`src/rtl/trigger_sequencer_if.sv`:
```
`default_nettype none
// ============================================================================
// Module   : trigger_sequencer_if
// Purpose  : Configuration write bus, sample input stream, sample output
//            stream and status signals of the trigger sequencer.
// Revision : 1.0 - initial release
// ============================================================================
interface trigger_sequencer_if #(
  parameter int BAW = 8,
  parameter int BDW = 32,
  parameter int SDW = 32,
  parameter int TLN = 4
);
  localparam int LLW = $clog2(TLN);

  // configuration write bus
  logic           bus_wvalid;
  logic [BAW-1:0] bus_waddr;
  logic [BDW-1:0] bus_wdata;
  logic           bus_wready;

  // sample input stream
  logic           sti_tvalid;
  logic [SDW-1:0] sti_tdata;
  logic           sti_tready;

  // sample output stream
  logic           sto_tvalid;
  logic [SDW-1:0] sto_tdata;
  logic           sto_ttrig;
  logic           sto_tready;

  // status
  logic [1:0]     sts_state;
  logic [LLW-1:0] sts_level;

  modport master (
    output bus_wvalid, bus_waddr, bus_wdata,
    input  bus_wready,
    output sti_tvalid, sti_tdata,
    input  sti_tready,
    output sto_tready,
    input  sto_tvalid, sto_tdata, sto_ttrig,
    input  sts_state, sts_level
  );

  modport slave (
    input  bus_wvalid, bus_waddr, bus_wdata,
    output bus_wready,
    input  sti_tvalid, sti_tdata,
    output sti_tready,
    input  sto_tready,
    output sto_tvalid, sto_tdata, sto_ttrig,
    output sts_state, sts_level
  );
endinterface
`default_nettype wire

```
`src/rtl/trigger_sequencer.sv`:
```
`default_nettype none
// ============================================================================
// Module   : trigger_sequencer
// Purpose  : Multi-level pattern trigger on a sample stream. Matchers compare
//            masked sample bits, levels combine matchers (AND/OR) and count
//            occurrences; the last level fires, tags the sample and runs an
//            optional post-trigger count.
// Revision : 1.0 - initial release
// ============================================================================
module trigger_sequencer #(
  parameter int BAW = 8,
  parameter int BDW = 32,
  parameter int SDW = 32,
  parameter int TMN = 4,
  parameter int TLN = 4,
  parameter int TCW = 16
) (
  input  wire logic          clk,
  input  wire logic          rst,
  trigger_sequencer_if.slave bus
);
  localparam int LLW = $clog2(TLN);
  localparam logic [BAW-1:0] c_ADDR_CTRL  = '0;
  localparam logic [BAW-1:0] c_ADDR_POST  = BAW'(1);
  localparam int             c_MATCH_BASE = 16;
  localparam int             c_LEVEL_BASE = 32;

  typedef enum logic [1:0] {
    ST_IDLE  = 2'b00,
    ST_ARMED = 2'b01,
    ST_POST  = 2'b10,
    ST_DONE  = 2'b11
  } state_t;

  state_t         r_state, w_state_nxt;
  logic [LLW-1:0] r_lvl, w_lvl_nxt;
  logic [TCW-1:0] r_cnt, w_cnt_nxt;
  logic [TCW-1:0] r_postcnt, w_post_nxt;
  logic           w_fire;

  // configuration registers
  logic [SDW-1:0] r_mask  [TMN];
  logic [SDW-1:0] r_value [TMN];
  logic [TMN-1:0] r_lsel  [TLN];
  logic [TCW-1:0] r_ltgt  [TLN];
  logic [TLN-1:0] r_lmode;
  logic [TLN-1:0] r_llast;
  logic [TCW-1:0] r_post_cfg;

  // output stream register
  logic           r_sto_tvalid;
  logic [SDW-1:0] r_sto_tdata;
  logic           r_sto_ttrig;

  logic           w_ctrl_wr, w_arm, w_abort, w_cfg_wr, w_xfer, w_sti_tready;
  logic [TMN-1:0] w_mhit, w_sel;
  logic           w_hit_and, w_hit_or, w_lvl_hit;
  logic [TCW:0]   w_cnt_inc;
  logic [TCW-1:0] w_tgt_eff;
  logic           w_unused;

  assign w_ctrl_wr    = bus.bus_wvalid && (bus.bus_waddr == c_ADDR_CTRL);
  assign w_arm        = w_ctrl_wr && bus.bus_wdata[0];
  assign w_abort      = w_ctrl_wr && bus.bus_wdata[1];
  // configuration is frozen while a sequence is running
  assign w_cfg_wr     = bus.bus_wvalid && ((r_state == ST_IDLE) || (r_state == ST_DONE));
  assign w_sti_tready = bus.sto_tready || !r_sto_tvalid;
  assign w_xfer       = bus.sti_tvalid && w_sti_tready;
  assign w_unused     = ^bus.bus_wdata;

  // matchers evaluate the incoming sample combinationally
  for (genvar m = 0; m < TMN; m++) begin : g_match
    assign w_mhit[m] = ((bus.sti_tdata ^ r_value[m]) & r_mask[m]) == '0;
  end

  // AND of an empty selection is true, OR of an empty selection is false
  assign w_sel     = r_lsel[r_lvl];
  assign w_hit_and = &(~w_sel | w_mhit);
  assign w_hit_or  = |(w_sel & w_mhit);
  assign w_lvl_hit = r_lmode[r_lvl] ? w_hit_or : w_hit_and;

  assign w_cnt_inc = {1'b0, r_cnt} + 1'b1;
  assign w_tgt_eff = (r_ltgt[r_lvl] == '0) ? TCW'(1) : r_ltgt[r_lvl];

  // configuration register writes by address decode
  always_ff @(posedge clk or posedge rst) begin
    if (rst) begin
      r_post_cfg <= '0;
      r_lmode    <= '0;
      r_llast    <= '0;
      for (int m = 0; m < TMN; m++) begin
        r_mask[m]  <= '0;
        r_value[m] <= '0;
      end
      for (int l = 0; l < TLN; l++) begin
        r_lsel[l] <= '0;
        r_ltgt[l] <= '0;
      end
    end else if (w_cfg_wr) begin
      if (bus.bus_waddr == c_ADDR_POST) r_post_cfg <= bus.bus_wdata[TCW-1:0];
      for (int m = 0; m < TMN; m++) begin
        if (bus.bus_waddr == BAW'(c_MATCH_BASE + 2*m))     r_mask[m]  <= bus.bus_wdata[SDW-1:0];
        if (bus.bus_waddr == BAW'(c_MATCH_BASE + 2*m + 1)) r_value[m] <= bus.bus_wdata[SDW-1:0];
      end
      for (int l = 0; l < TLN; l++) begin
        if (bus.bus_waddr == BAW'(c_LEVEL_BASE + 2*l)) begin
          r_lsel[l]  <= bus.bus_wdata[TMN-1:0];
          r_lmode[l] <= bus.bus_wdata[8];
          r_llast[l] <= bus.bus_wdata[9];
        end
        if (bus.bus_waddr == BAW'(c_LEVEL_BASE + 2*l + 1)) r_ltgt[l] <= bus.bus_wdata[TCW-1:0];
      end
    end
  end

  // sequencer state, level and counters
  always_ff @(posedge clk or posedge rst) begin
    if (rst) begin
      r_state   <= ST_IDLE;
      r_lvl     <= '0;
      r_cnt     <= '0;
      r_postcnt <= '0;
    end else begin
      r_state   <= w_state_nxt;
      r_lvl     <= w_lvl_nxt;
      r_cnt     <= w_cnt_nxt;
      r_postcnt <= w_post_nxt;
    end
  end

  // next state: abort beats arm, arm beats sample evaluation
  always_comb begin
    w_state_nxt = r_state;
    w_lvl_nxt   = r_lvl;
    w_cnt_nxt   = r_cnt;
    w_post_nxt  = r_postcnt;
    w_fire      = 1'b0;
    if (w_abort) begin
      w_state_nxt = ST_IDLE;
      w_lvl_nxt   = '0;
      w_cnt_nxt   = '0;
      w_post_nxt  = '0;
    end else if (w_arm) begin
      w_state_nxt = ST_ARMED;
      w_lvl_nxt   = '0;
      w_cnt_nxt   = '0;
      w_post_nxt  = '0;
    end else if (w_xfer) begin
      case (r_state)
        ST_ARMED: begin
          if (w_lvl_hit) begin
            if (w_cnt_inc >= {1'b0, w_tgt_eff}) begin
              w_cnt_nxt = '0;
              if (r_llast[r_lvl] || (r_lvl == LLW'(TLN-1))) begin
                w_fire = 1'b1;
                if (r_post_cfg == '0) begin
                  w_state_nxt = ST_DONE;
                end else begin
                  w_state_nxt = ST_POST;
                  w_post_nxt  = r_post_cfg;
                end
              end else begin
                w_lvl_nxt = r_lvl + 1'b1;
              end
            end else begin
              w_cnt_nxt = w_cnt_inc[TCW-1:0];
            end
          end
        end
        ST_POST: begin
          w_post_nxt = r_postcnt - 1'b1;
          if (r_postcnt <= TCW'(1)) w_state_nxt = ST_DONE;
        end
        default: ;
      endcase
    end
  end

  // single-stage output register; samples pass through in every state
  always_ff @(posedge clk or posedge rst) begin
    if (rst) begin
      r_sto_tvalid <= 1'b0;
      r_sto_tdata  <= '0;
      r_sto_ttrig  <= 1'b0;
    end else if (w_xfer) begin
      r_sto_tvalid <= 1'b1;
      r_sto_tdata  <= bus.sti_tdata;
      r_sto_ttrig  <= w_fire;
    end else if (bus.sto_tready) begin
      r_sto_tvalid <= 1'b0;
      r_sto_ttrig  <= 1'b0;
    end
  end

  assign bus.bus_wready = 1'b1;
  assign bus.sti_tready = w_sti_tready;
  assign bus.sto_tvalid = r_sto_tvalid;
  assign bus.sto_tdata  = r_sto_tdata;
  assign bus.sto_ttrig  = r_sto_ttrig;
  assign bus.sts_state  = r_state;
  assign bus.sts_level  = r_lvl;
endmodule
`default_nettype wire

```
`src/flat_wrapper.sv`:
```
// flat-port wrapper written by rule: the top's interface ports become plain ports
module trigger_sequencer_flat 
#(
  parameter int BAW = 8,
  parameter int BDW = 32,
  parameter int SDW = 32,
  parameter int TMN = 4,
  parameter int TLN = 4,
  parameter int TCW = 16
)
  (clk, rst, bus_bus_wvalid, bus_bus_waddr, bus_bus_wdata, bus_bus_wready, bus_sti_tvalid, bus_sti_tdata, bus_sti_tready, bus_sto_tready, bus_sto_tvalid, bus_sto_tdata, bus_sto_ttrig, bus_sts_state, bus_sts_level);
  trigger_sequencer_if #(.BAW(BAW), .BDW(BDW), .SDW(SDW), .TLN(TLN)) bus_i ();
  input  wire logic clk;
  input  wire logic rst;
  input wire logic [$bits(bus_i.bus_wvalid)-1:0] bus_bus_wvalid;
  input wire logic [$bits(bus_i.bus_waddr)-1:0] bus_bus_waddr;
  input wire logic [$bits(bus_i.bus_wdata)-1:0] bus_bus_wdata;
  output wire logic [$bits(bus_i.bus_wready)-1:0] bus_bus_wready;
  input wire logic [$bits(bus_i.sti_tvalid)-1:0] bus_sti_tvalid;
  input wire logic [$bits(bus_i.sti_tdata)-1:0] bus_sti_tdata;
  output wire logic [$bits(bus_i.sti_tready)-1:0] bus_sti_tready;
  input wire logic [$bits(bus_i.sto_tready)-1:0] bus_sto_tready;
  output wire logic [$bits(bus_i.sto_tvalid)-1:0] bus_sto_tvalid;
  output wire logic [$bits(bus_i.sto_tdata)-1:0] bus_sto_tdata;
  output wire logic [$bits(bus_i.sto_ttrig)-1:0] bus_sto_ttrig;
  output wire logic [$bits(bus_i.sts_state)-1:0] bus_sts_state;
  output wire logic [$bits(bus_i.sts_level)-1:0] bus_sts_level;
  assign bus_i.bus_wvalid = bus_bus_wvalid;
  assign bus_i.bus_waddr = bus_bus_waddr;
  assign bus_i.bus_wdata = bus_bus_wdata;
  assign bus_bus_wready = bus_i.bus_wready;
  assign bus_i.sti_tvalid = bus_sti_tvalid;
  assign bus_i.sti_tdata = bus_sti_tdata;
  assign bus_sti_tready = bus_i.sti_tready;
  assign bus_i.sto_tready = bus_sto_tready;
  assign bus_sto_tvalid = bus_i.sto_tvalid;
  assign bus_sto_tdata = bus_i.sto_tdata;
  assign bus_sto_ttrig = bus_i.sto_ttrig;
  assign bus_sts_state = bus_i.sts_state;
  assign bus_sts_level = bus_i.sts_level;
  trigger_sequencer #(.BAW(BAW), .BDW(BDW), .SDW(SDW), .TMN(TMN), .TLN(TLN), .TCW(TCW)) u_core (.clk(clk), .rst(rst), .bus(bus_i));
endmodule
```
`config.mk`:
```
export PLATFORM = ihp-sg13g2
export DESIGN_NAME = trigger_sequencer_flat
export DESIGN_NICKNAME = d
export VERILOG_FILES = /design/src/rtl/trigger_sequencer_if.sv /design/src/rtl/trigger_sequencer.sv /design/src/flat_wrapper.sv
export SDC_FILE = /design/constraint.sdc
export NUM_CORES = 1
export LEC_CHECK = 0
export ABC_CLOCK_PERIOD_IN_PS = 10570
export BUFFER_PORTS_ARGS = -buffer_cell sg13g2_buf_1
export CELL_PAD_IN_SITES_DETAIL_PLACEMENT = 0
export CELL_PAD_IN_SITES_GLOBAL_PLACEMENT = 1
export CORE_MARGIN = 20
export CORE_UTILIZATION = 35
export DETAILED_ROUTE_END_ITERATION = 10
export HOLD_SLACK_MARGIN = 0.08
export PLACE_DENSITY_LB_ADDON = 0.1
export SLEW_MARGIN = 20
export SYNTH_ARGS = -nofsm -noshare
export SYNTH_HDL_FRONTEND = slang
export SYNTH_SLANG_ARGS = --single-unit
```
`constraint.sdc`:
```
create_clock -name clk -period 10.57 [get_ports clk]
set_input_delay 1.057 -clock clk [delete_from_list [all_inputs] [get_ports clk]]
set_output_delay 1.057 -clock clk [all_outputs]
set_load 0.02 [all_outputs]
```
==> results of run 1 <==
[critical path: cells and delay by family]
family / cells / cell delay [ns]
AO/OA/AOI/OAI: 4 / 0.85
XOR/XNOR: 1 / 0.14
buffers and inverters: 2 / 0.44
AND/OR/NAND/NOR: 4 / 1.27
[layout make-up]
type / count / share of cell area (%)
clock buffer: 66 / 7.143
timing repair buffer: 302 / 5.268
inverter: 29 / 0.3794
multi-input combinational: 1091 / 36.68
sequential: 429 / 50.51
tie: 1 / 0.01744
[registers in the layout, summed over array words and instances (netlist names), 16 cells and up]
name,count
u_core.r_cnt,16
u_core.r_ltgt,64
u_core.r_value,128
u_core.bus.sto_tdata,32
u_core.r_post_cfg,16
u_core.r_lsel,16
u_core.r_mask,128
u_core.r_postcnt,16
[cell families (layout without fill, tap and decap cells)]
| group | count (synthesis) | after routing | synth area share [%] |
|---|---|---|---|
| AO/OA/AOI/OAI | 191 | 191 | 5.247 |
| AND/OR/NAND/NOR | 351 | 351 | 8.677 |
| multiplexers | 418 | 418 | 20.68 |
| XOR/XNOR | 131 | 131 | 4.926 |
| flip-flops | 429 | 429 | 54.45 |
| buffers and inverters | 260 | 397 | 6.003 |
| other | 1 | 1 | 0.01880 |
[layout by cell type (no fill, tap or decap)]
master	instances
mux2_1	398
nor3_1	20
nor2b_1	8
buf_1	302
nand2_2	1
tiehi	1
nor4_2	4
inv_1	29
nand4_1	51
buf_8	1
dfrbpq_1	429
xnor2_1	2
nand3_1	50
nor2_1	52
a21o_1	17
nand2b_1	27
or3_1	3
a221oi_1	14
xor2_1	129
and4_1	6
nand2_1	50
mux4_1	20
nor4_1	19
and3_1	12
or4_1	8
and2_1	18
buf_16	65
o21ai_1	41
a21oi_1	36
nor3_2	1
nand3b_1	9
a21oi_2	2
a22oi_1	81
or2_1	12
[synth_stat cells (all sizes together) (2+ instances only)]
| library cell | n |
|---|---|
| nand3 | 50 |
| inv | 29 |
| a21o | 17 |
| nand4 | 51 |
| xnor2 | 2 |
| or3 | 3 |
| and4 | 6 |
| a21oi | 38 |
| a22oi | 81 |
| nor3 | 21 |
| nand3b | 9 |
| mux2 | 398 |
| a221oi | 14 |
| nand2 | 51 |
| xor2 | 129 |
| nor2b | 8 |
| and2 | 18 |
| nor4 | 23 |
| o21ai | 41 |
| mux4 | 20 |
| or2 | 12 |
| buf | 231 |
| dfrbpq | 429 |
| nand2b | 27 |
| or4 | 8 |
| nor2 | 52 |
| and3 | 12 |
[routing by layer]
metal / part of all wire [%] / routed length [um] / up-vias / track usage, %
Metal5: 0.021 / 18 / - / 0
Metal4: 0.94 / 801 / 2 / 0.01524
Metal3: 47 / 40450 / 161 / 13.64
Metal2: 52 / 43950 / 6743 / 18.64
Metal1: - / - / 6901 / -
[final timing paths]
kind,start,to,slack [ns],depth (start not counted)
setup / recovery,bus_sti_tdata[0],u_core.r_postcnt[0]$_DFFE_PP0P_,6.97,11
hold reg to reg,u_core.bus.sto_ttrig$_DFFE_PP0P_,u_core.bus.sto_ttrig$_DFFE_PP0P_,0.30,2
setup reg to reg,u_core.bus.sts_level[0]$_DFFE_PP0P_,u_core.r_postcnt[0]$_DFFE_PP0P_,7.33,12
max in group asynchronous,rst,u_core.r_postcnt[3]$_DFFE_PP0P_,7.69,9
min in group asynchronous,rst,u_core.r_mask[59]$_DFFE_PP0P_,1.11,2
hold / removal,u_core.bus.sto_ttrig$_DFFE_PP0P_,u_core.bus.sto_ttrig$_DFFE_PP0P_,0.30,2
[through the flow]
stage,hold slack (ns),setup WS (ns),area (sq um)
after global placement,0.3066,6.692,38640
after global routing,0.3233,6.771,41610
after CTS,0.3053,6.974,41610
after detailed placement,0.2961,6.616,38640
final,0.3011,6.966,41610
after floorplan,0.2968,2.093,38600
[power breakdown]
group	switching (mW)	internal, mW
logic	0.111	0.0622
clock network	0.499	0.901
registers	0.0179	2.24
==> impl_metrics.yaml, run 1 <==
clock_tree:
  cts_resized: 0
  ctsHoldBuffers: 0
  path_clk_slew_ns: 0.03
  cts_tree: "built"
  cts_buffers: 63
  htree_levels: 3
  clock_tree.buffer_depth: 3
  postCtsSetupRepairBufs: 0
  clk_latency_ns: 0.30
  root_buffer: "buf_16"
  cts.sinks: 429
floorplanning:
  ios: 117
  core_sq_um: 109100
  core.rowCount: 87
  dieArea_sq_um: 138500
  taps: 0
  die-height_um: 372.1
  die_x_um: 372.1
  start_util_pct: 35.39
cells_and_area:
  num_antenna_cells: 0
  fin_cells: 1918
  multi_input_area_sq_um: 15260
  drive_gt1_share_pct: 3.858
  num-fill-cells: 6512
  area_delta_synth_final_pct: 7.783
  final_util_pct: 38.15
  final_net_count: 1994
  seqCellArea_sq_um: 21020
sta:
  period_share_pct: 34.10
  tightest_slew_ns: 1.005
  fin_skew_ns: 0.01047
  finalSetupViolCount: 0
  period_minus_slack_ns: 3.604
  hold_viol_final: 0
  fmax_mhz: 277.5
  finalMaxSlewViolations: 0
  slew_headroom_pct: 59.90
  fin_setup_tns_ns: 0
  grt_setup_unrepaired: "false"
  drv_fanout: 0
critical_path:
  cp-end-kind: "register"
  setup.worst_path.start_class: "input port"
  cp_max_fo: 8
  worstPathArrival_ns: 3.78
  cpMaxStageDelayCell: "nand4_1"
  crit_chain: "buf_1, xor2_1, a22oi_1, nand4_1, or4_1, a22oi_1, nand4_1, a221oi_1, buf_1, a21o_1, and4_1"
  crit_required_ns: 10.74
  max_stage_delay_ns: 0.48
  path_class: "input port to register"
route:
  wire_per_inst_um: 44.43
  drt-pass1-iter-count: 5
  routed_wirelength_um: 85220
  ant_nets: 0
  route.detailed.drc: 0
  vias: 13810
  viasPerCell: 7.199
  dr.first_iter.drc_count: 576
hold_path:
  hp-class: "register to register"
power_and_ir_drop:
  irDropWorstVdd_mv: 1.238
  design_power_total_mw: 3.831
  power_density_nw_per_um2: 92.08
  leakage_nw: 4480
run:
  max_cap_viol_count: 0
place:
  dp_cells: 1852
  dp_hpwl_um: 64630
  port_buffers: 115
  gp_congestion: 0.4836
synthesis:
  synth_area_leaders: "dfrbpq_1 54%, mux2_1 19%, xor2_1 4.9%"
  synth_top_area_cell: "dfrbpq_1"
  synth_cell_types: 36
  ys.flop_type: "dfrbpq_1"
  synth_top_area_share_pct: 54.45
  syn-num-nets: 1858
  postSynthCellCount: 1781
  synth-seq-cells: 429
  yosysSeqAreaShare_pct: 54.45
  avgSynthCellArea_sq_um: 21.67
  netlist_area_sq_um: 38600
  synth_warnings: 1
global_routing:
  grt_max_degree: 9
  grt_pass1_vias: 15180
  track_usage_pct: 7.961
  overflow: 0
  antenna_found_initial: 2
  grt_pass1_wl_um: 123800
outcome:
  status: "completed"
Note: power is estimated with default switching activity, not from simulation.
==> run 2: changes to the inputs <==
--- a/config.mk
+++ b/config.mk
@@ -5,7 +5,8 @@
 export SDC_FILE = /design/constraint.sdc
 export NUM_CORES = 1
 export LEC_CHECK = 0
-export ABC_CLOCK_PERIOD_IN_PS = 10570
+export ABC_AREA = 1
+export ABC_CLOCK_PERIOD_IN_PS = 3350
 export BUFFER_PORTS_ARGS = -buffer_cell sg13g2_buf_1
 export CELL_PAD_IN_SITES_DETAIL_PLACEMENT = 0
 export CELL_PAD_IN_SITES_GLOBAL_PLACEMENT = 1
==> constraint.sdc (replaced) <==
create_clock -name clk -period 3.35 [get_ports clk]
set_input_delay 0.335 -clock clk [delete_from_list [all_inputs] [get_ports clk]]
set_output_delay 0.335 -clock clk [all_outputs]
set_load 0.02 [all_outputs]
==> run 2 against run 1 <==
Wire length up 4.4%. Worst setup slack worse by 6.5 ns. Sequential cell count unchanged. Synthesized cell count up 33%. Hold slack worse by 0.048 ns. Register-to-register slack worse by 6.9 ns. Area after synthesis down 3.2%. Critical path type is now register to register. Clock skew down 0.0027 ns.
==> impl_metrics.yaml, run 2 <==
outcome:
  status: "completed"
floorplanning:
  taps: 0
  core_sq_um: 104900
  die-height_um: 366.7
  ios: 117
  start_util_pct: 35.62
  die_x_um: 366.7
  core.rowCount: 85
  dieArea_sq_um: 134500
global_routing:
  track_usage_pct: 8.560
  grt_pass1_wl_um: 131200
  grt_max_degree: 9
  overflow: 0
  grt_pass1_vias: 17530
  antenna_found_initial: 0
route:
  drt-pass1-iter-count: 5
  route.detailed.drc: 0
  wire_per_inst_um: 33.95
  routed_wirelength_um: 88980
  viasPerCell: 6.451
  ant_nets: 0
  dr.first_iter.drc_count: 643
  vias: 16910
sta:
  fmax_mhz: 342.6
  finalSetupViolCount: 0
  tightest_slew_ns: 0.4802
  period_minus_slack_ns: 2.919
  grt_setup_unrepaired: "false"
  period_share_pct: 87.12
  drv_fanout: 0
  fin_skew_ns: 0.007789
  timing.final.ws_setup_ns: 0.4313
  finalMaxSlewViolations: 0
  holdWs_ns: 0.2530
  slew_headroom_pct: 80.85
  fin_setup_tns_ns: 0
  hold_viol_final: 0
critical_path:
  cp_max_fo: 8
  cp-end-kind: "register"
  crit_path_start: "u_core.bus.sts_level[0]$_DFFE_PP0P_"
  setup.worst_path.start_class: "register"
  crit_end: "u_core.r_postcnt[8]$_DFFE_PP0P_"
  cpMaxStageDelayCell: "dfrbpq_1"
  cp_common_cell: "nand2_1"
  worstPathArrival_ns: 3.10
  path_class: "register to register"
  rr_worst_depth: 34
  r2r_start: "u_core.bus.sts_level[0]$_DFFE_PP0P_"
  crit_required_ns: 3.53
  reg2reg_slack_ns: 0.43
  rr_endpoint: "u_core.r_postcnt[8]$_DFFE_PP0P_"
  max_stage_delay_ns: 0.28
cells_and_area:
  seqCellArea_sq_um: 21020
  drive_gt1_share_pct: 4.960
  num_antenna_cells: 0
  final_net_count: 2697
  num-fill-cells: 6637
  layout_commonest_cell: "nand2_1"
  reg.largest.list: "u_core.r_mask (128), u_core.r_value (128), u_core.r_ltgt (64)"
  final_util_pct: 39.61
  area_delta_synth_final_pct: 11.22
  fin_cells: 2621
  multi_input_area_sq_um: 14210
  final_cell_mix: "618 x nand2_1, 462 x o21ai_1, 429 x dfrbpq_1"
  design_area_sq_um: 41540
place:
  gp_congestion: 0.4943
  dp_cells: 2555
  dp_hpwl_um: 69410
  place_area_sq_um: 38570
  detailedPlace.worstSlack_ns: 0.3412
  port_buffers: 115
run:
  max_cap_viol_count: 0
clock_tree:
  clock_tree.buffer_depth: 3
  htree_levels: 3
  root_buffer: "buf_16"
  postCtsSetupRepairBufs: 0
  cts.sinks: 429
  ctsHoldBuffers: 0
  cts_resized: 0
  cts_tree: "built"
  cts_buffers: 63
  path_clk_slew_ns: 0.03
  clk_latency_ns: 0.30
synthesis:
  ys.flop_type: "dfrbpq_1"
  synth_top_area_share_pct: 56.26
  synth_commonest_cells: "618 x nand2_1, 462 x o21ai_1, 429 x dfrbpq_1"
  synth_cell_types: 34
  netlist_area_sq_um: 37350
  avgSynthCellArea_sq_um: 15.77
  synth_top_area_cell: "dfrbpq_1"
  yosysSeqAreaShare_pct: 56.26
  syn-num-nets: 2446
  postSynthCellCount: 2369
  post-synth-top-count-cell: "nand2_1"
  synth-seq-cells: 429
  synth_area_leaders: "dfrbpq_1 56%, nand2_1 12%, o21ai_1 11%"
  synth_warnings: 1
power_and_ir_drop:
  power_density_nw_per_um2: 340.5
  design_power_total_mw: 14.15
  irDropWorstVdd_mv: 16.78
  leakage_nw: 4140
hold_path:
  min_path_cells: 4
  hp-class: "input port to register"
[run 2: logic make-up after synthesis]
logic type                Yosys count  synth area share, %
and+or+nand+nor                  1058                23.00
AOI/OAI and AO/OA                 551                13.76
DFF                               429                56.26
buffers and inverters             299                5.674
xor gates and xnor gates           22               0.8549
muxes                               9               0.4372
other                               1              0.01943
[run 2: worst min path at each step]
stage,start,endpoint,slack [ns]
finish,bus_sto_tready,u_core.bus.sto_ttrig$_DFFE_PP0P_,0.25
global placement,u_core.r_ltgt[13]$_DFFE_PP0P_,u_core.r_ltgt[13]$_DFFE_PP0P_,0.28
CTS,bus_sto_tready,u_core.bus.sto_ttrig$_DFFE_PP0P_,0.20
global route,bus_sto_tready,u_core.bus.sto_ttrig$_DFFE_PP0P_,0.25
detailed placement,u_core.r_ltgt[28]$_DFFE_PP0P_,u_core.r_ltgt[28]$_DFFE_PP0P_,0.28
floorplan,u_core.r_postcnt[13]$_DFFE_PP0P_,u_core.r_postcnt[13]$_DFFE_PP0P_,0.27
[run 2: where the power goes]
group	internal (mW)	switching [mW]
clock network	2.84	1.56
logic	0.625	1.30
registers	7.59	0.220
total	11.1	3.08
[run 2: routing by layer]
| layer | vias up | track usage [%] | wire length [um] |
|---|---|---|---|
| Metal2 | 8051 | 19.78 | 45350 |
| Metal5 | - | 0 | 0 |
| Metal1 | 8684 | - | - |
| Metal3 | 172 | 14.79 | 42310 |
| Metal4 | 0 | 0.1101 | 1315 |
[run 2: area by class of cell]
cell class                      count  area share, %
Clock buffer                       66          7.154
Timing Repair Buffer              362          6.355
Sequential cell                   429          50.59
Tie cell                            1        0.01747
Multi-Input combinational cell   1640          34.22
Inverter                          123          1.668
[run 2: critical path: cells and delay by family, from the launching register on]
kind,cells,cell delay (ns)
buffers and inverters,5,0.72
flip-flops,1,0.28
AND/OR/NAND/NOR,29,1.79
==> run 3: changes to the inputs <==
--- a/config.mk
+++ b/config.mk
@@ -11,7 +11,7 @@
 export CELL_PAD_IN_SITES_DETAIL_PLACEMENT = 0
 export CELL_PAD_IN_SITES_GLOBAL_PLACEMENT = 1
 export CORE_MARGIN = 20
-export CORE_UTILIZATION = 35
+export CORE_UTILIZATION = 49
 export DETAILED_ROUTE_END_ITERATION = 10
 export HOLD_SLACK_MARGIN = 0.08
 export PLACE_DENSITY_LB_ADDON = 0.1
==> run 3 against run 2 <==
Core utilization grew 16 points. Cell count grew 0.27%. Final area shrank 0.34%. Largest power group unchanged. Total power is 2.5% lower. Largest cell class unchanged. Critical path type unchanged. Critical path depth fell by 3. Hold slack got worse by 0.057 ns. Combinational power shrank 2%.
==> impl_metrics.yaml, run 3 (synthesis results as in run 2) <==
sta:
  fin_skew_ns: 0.008245
  finalMaxSlewViolations: 0
  fin_setup_tns_ns: 0
  timing.final.ws_setup_ns: 0.5678
  fmax_mhz: 359.4
  grt_setup_unrepaired: "false"
  period_share_pct: 83.05
  drv_fanout: 0
  finalSetupViolCount: 0
  period_minus_slack_ns: 2.782
  hold_viol_final: 0
  slew_headroom_pct: 72.47
  tightest_slew_ns: 0.6902
run:
  max_cap_viol_count: 0
global_routing:
  antenna_found_initial: 0
  grt_pass1_wl_um: 124100
  track_usage_pct: 10.67
  grt_max_degree: 9
  overflow: 0
  grt_pass1_vias: 17250
floorplanning:
  die_x_um: 316.1
  core_sq_um: 74990
  ios: 117
  taps: 0
  core.rowCount: 72
  die-height_um: 316.1
  dieArea_sq_um: 99920
  start_util_pct: 49.81
critical_path:
  max_stage_delay_ns: 0.27
  setup.worst_path.start_class: "register"
  cp_common_cell: "nand2_1"
  path_class: "register to register"
  cp-end-kind: "register"
  critPathTopFamily: "simple AND/OR/NAND/NOR gates"
  cp_max_fo: 8
  cpMaxStageDelayCell: "nor2_1"
  crit_required_ns: 3.57
  worstPathArrival_ns: 3.00
  crit_buf_inv: 3
clock_tree:
  clk_latency_ns: 0.35
  cts.sinks: 429
  htree_levels: 3
  cts_tree: "built"
  cts_buffers: 63
  cts_resized: 0
  postCtsSetupRepairBufs: 0
  ctsHoldBuffers: 0
  clock_tree.buffer_depth: 3
  path_clk_slew_ns: 0.03
  root_buffer: "buf_8"
route:
  drt-pass1-iter-count: 7
  routed_wirelength_um: 82150
  vias: 17120
  route.detailed.drc: 0
  viasPerCell: 6.513
  dr.first_iter.drc_count: 890
  wire_per_inst_um: 31.26
  ant_nets: 0
cells_and_area:
  final_cell_mix: "618 x nand2_1, 462 x o21ai_1, 429 x dfrbpq_1"
  fin_cells: 2628
  area_delta_synth_final_pct: 10.83
  num-fill-cells: 4189
  num_antenna_cells: 0
  drive_gt1_share_pct: 4.909
  reg.largest.list: "u_core.r_mask (128), u_core.r_value (128), u_core.r_ltgt (64)"
  layout_commonest_cell: "nand2_1"
  final_net_count: 2704
place:
  gp_congestion: 0.4994
  port_buffers: 115
  detailedPlace.worstSlack_ns: 0.5123
  dp_cells: 2562
  dp_hpwl_um: 64160
power_and_ir_drop:
  irDropWorstVdd_mv: 19.25
  power_density_nw_per_um2: 333.2
  leakage_nw: 2297
hold_path:
  hp-class: "input port to register"
outcome:
  status: "completed"
run 3: cell count changes in the layout (fill, tap and decap cells not counted):
cell    delta
buf_1      +7
buf_16     -9
buf_2      -1
buf_4      +1
buf_8      +9
nor2_1     +1
nor2_2     -1
run 3: cell type report:
type	count	area [sq um]	share of cell area, %
sequential	429	21020	50.76
multi-input combinational	1640	14210	34.33
inverter	123	693.1	1.674
timing repair buffer	369	2696	6.513
clock buffer	66	2776	6.706
tie	1	7.258	0.01753
run 3: path summary, 6_finish.rpt:
kind	from	to	slack, ns	cells past startpoint
max	u_core.bus.sts_level[0]$_DFFE_PP0P_	u_core.r_cnt[6]$_DFFE_PP0P_	0.57	31
min	bus_sti_tdata[25]	u_core.bus.sto_tdata[25]$_DFFE_PP0P_	0.20	2
max reg2reg	u_core.bus.sts_level[0]$_DFFE_PP0P_	u_core.r_cnt[6]$_DFFE_PP0P_	0.57	31
min reg2reg	u_core.bus.sto_tdata[18]$_DFFE_PP0P_	u_core.bus.sto_tdata[18]$_DFFE_PP0P_	0.29	2
max in group asynchronous	rst	u_core.r_mask[48]$_DFFE_PP0P_	2.05	6
min in group asynchronous	rst	u_core.r_mask[38]$_DFFE_PP0P_	0.39	3
run 3: worst reg2reg max path: cells and delay by family, from the launching register on:
| family | cells | stage delay, ns |
|---|---|---|
| buf+inv | 3 | 0.60 |
| compound gates | 1 | 0.05 |
| flops | 1 | 0.25 |
| simple gates | 27 | 1.76 |
run 3: per-layer routing:
metal	vias up	track usage, %	routed length [um]
Metal4	4	0.1111	2249
Metal2	8076	25.93	42770
Metal5	-	0	6
Metal3	323	17.45	37130
Metal1	8713	-	-
run 3: report_power, final:
part	internal, mW	switching [mW]
Clock	2.63	1.47
Sequential	7.59	0.210
Combinational	0.618	1.28
run 3: per-stage QoR:
step                      util (%)  total power, mW  hold slack, ns  cell area (sq um)
final                        55.21            13.79          0.1961              41400
after global routing         55.21            14.27          0.1500              41400
after CTS                    55.21            13.84          0.1567              41400
after detailed placement     51.51            9.754          0.2798              38620
after global placement       51.51            9.721          0.2772              38620
after floorplan                  -            9.345          0.2652              37360
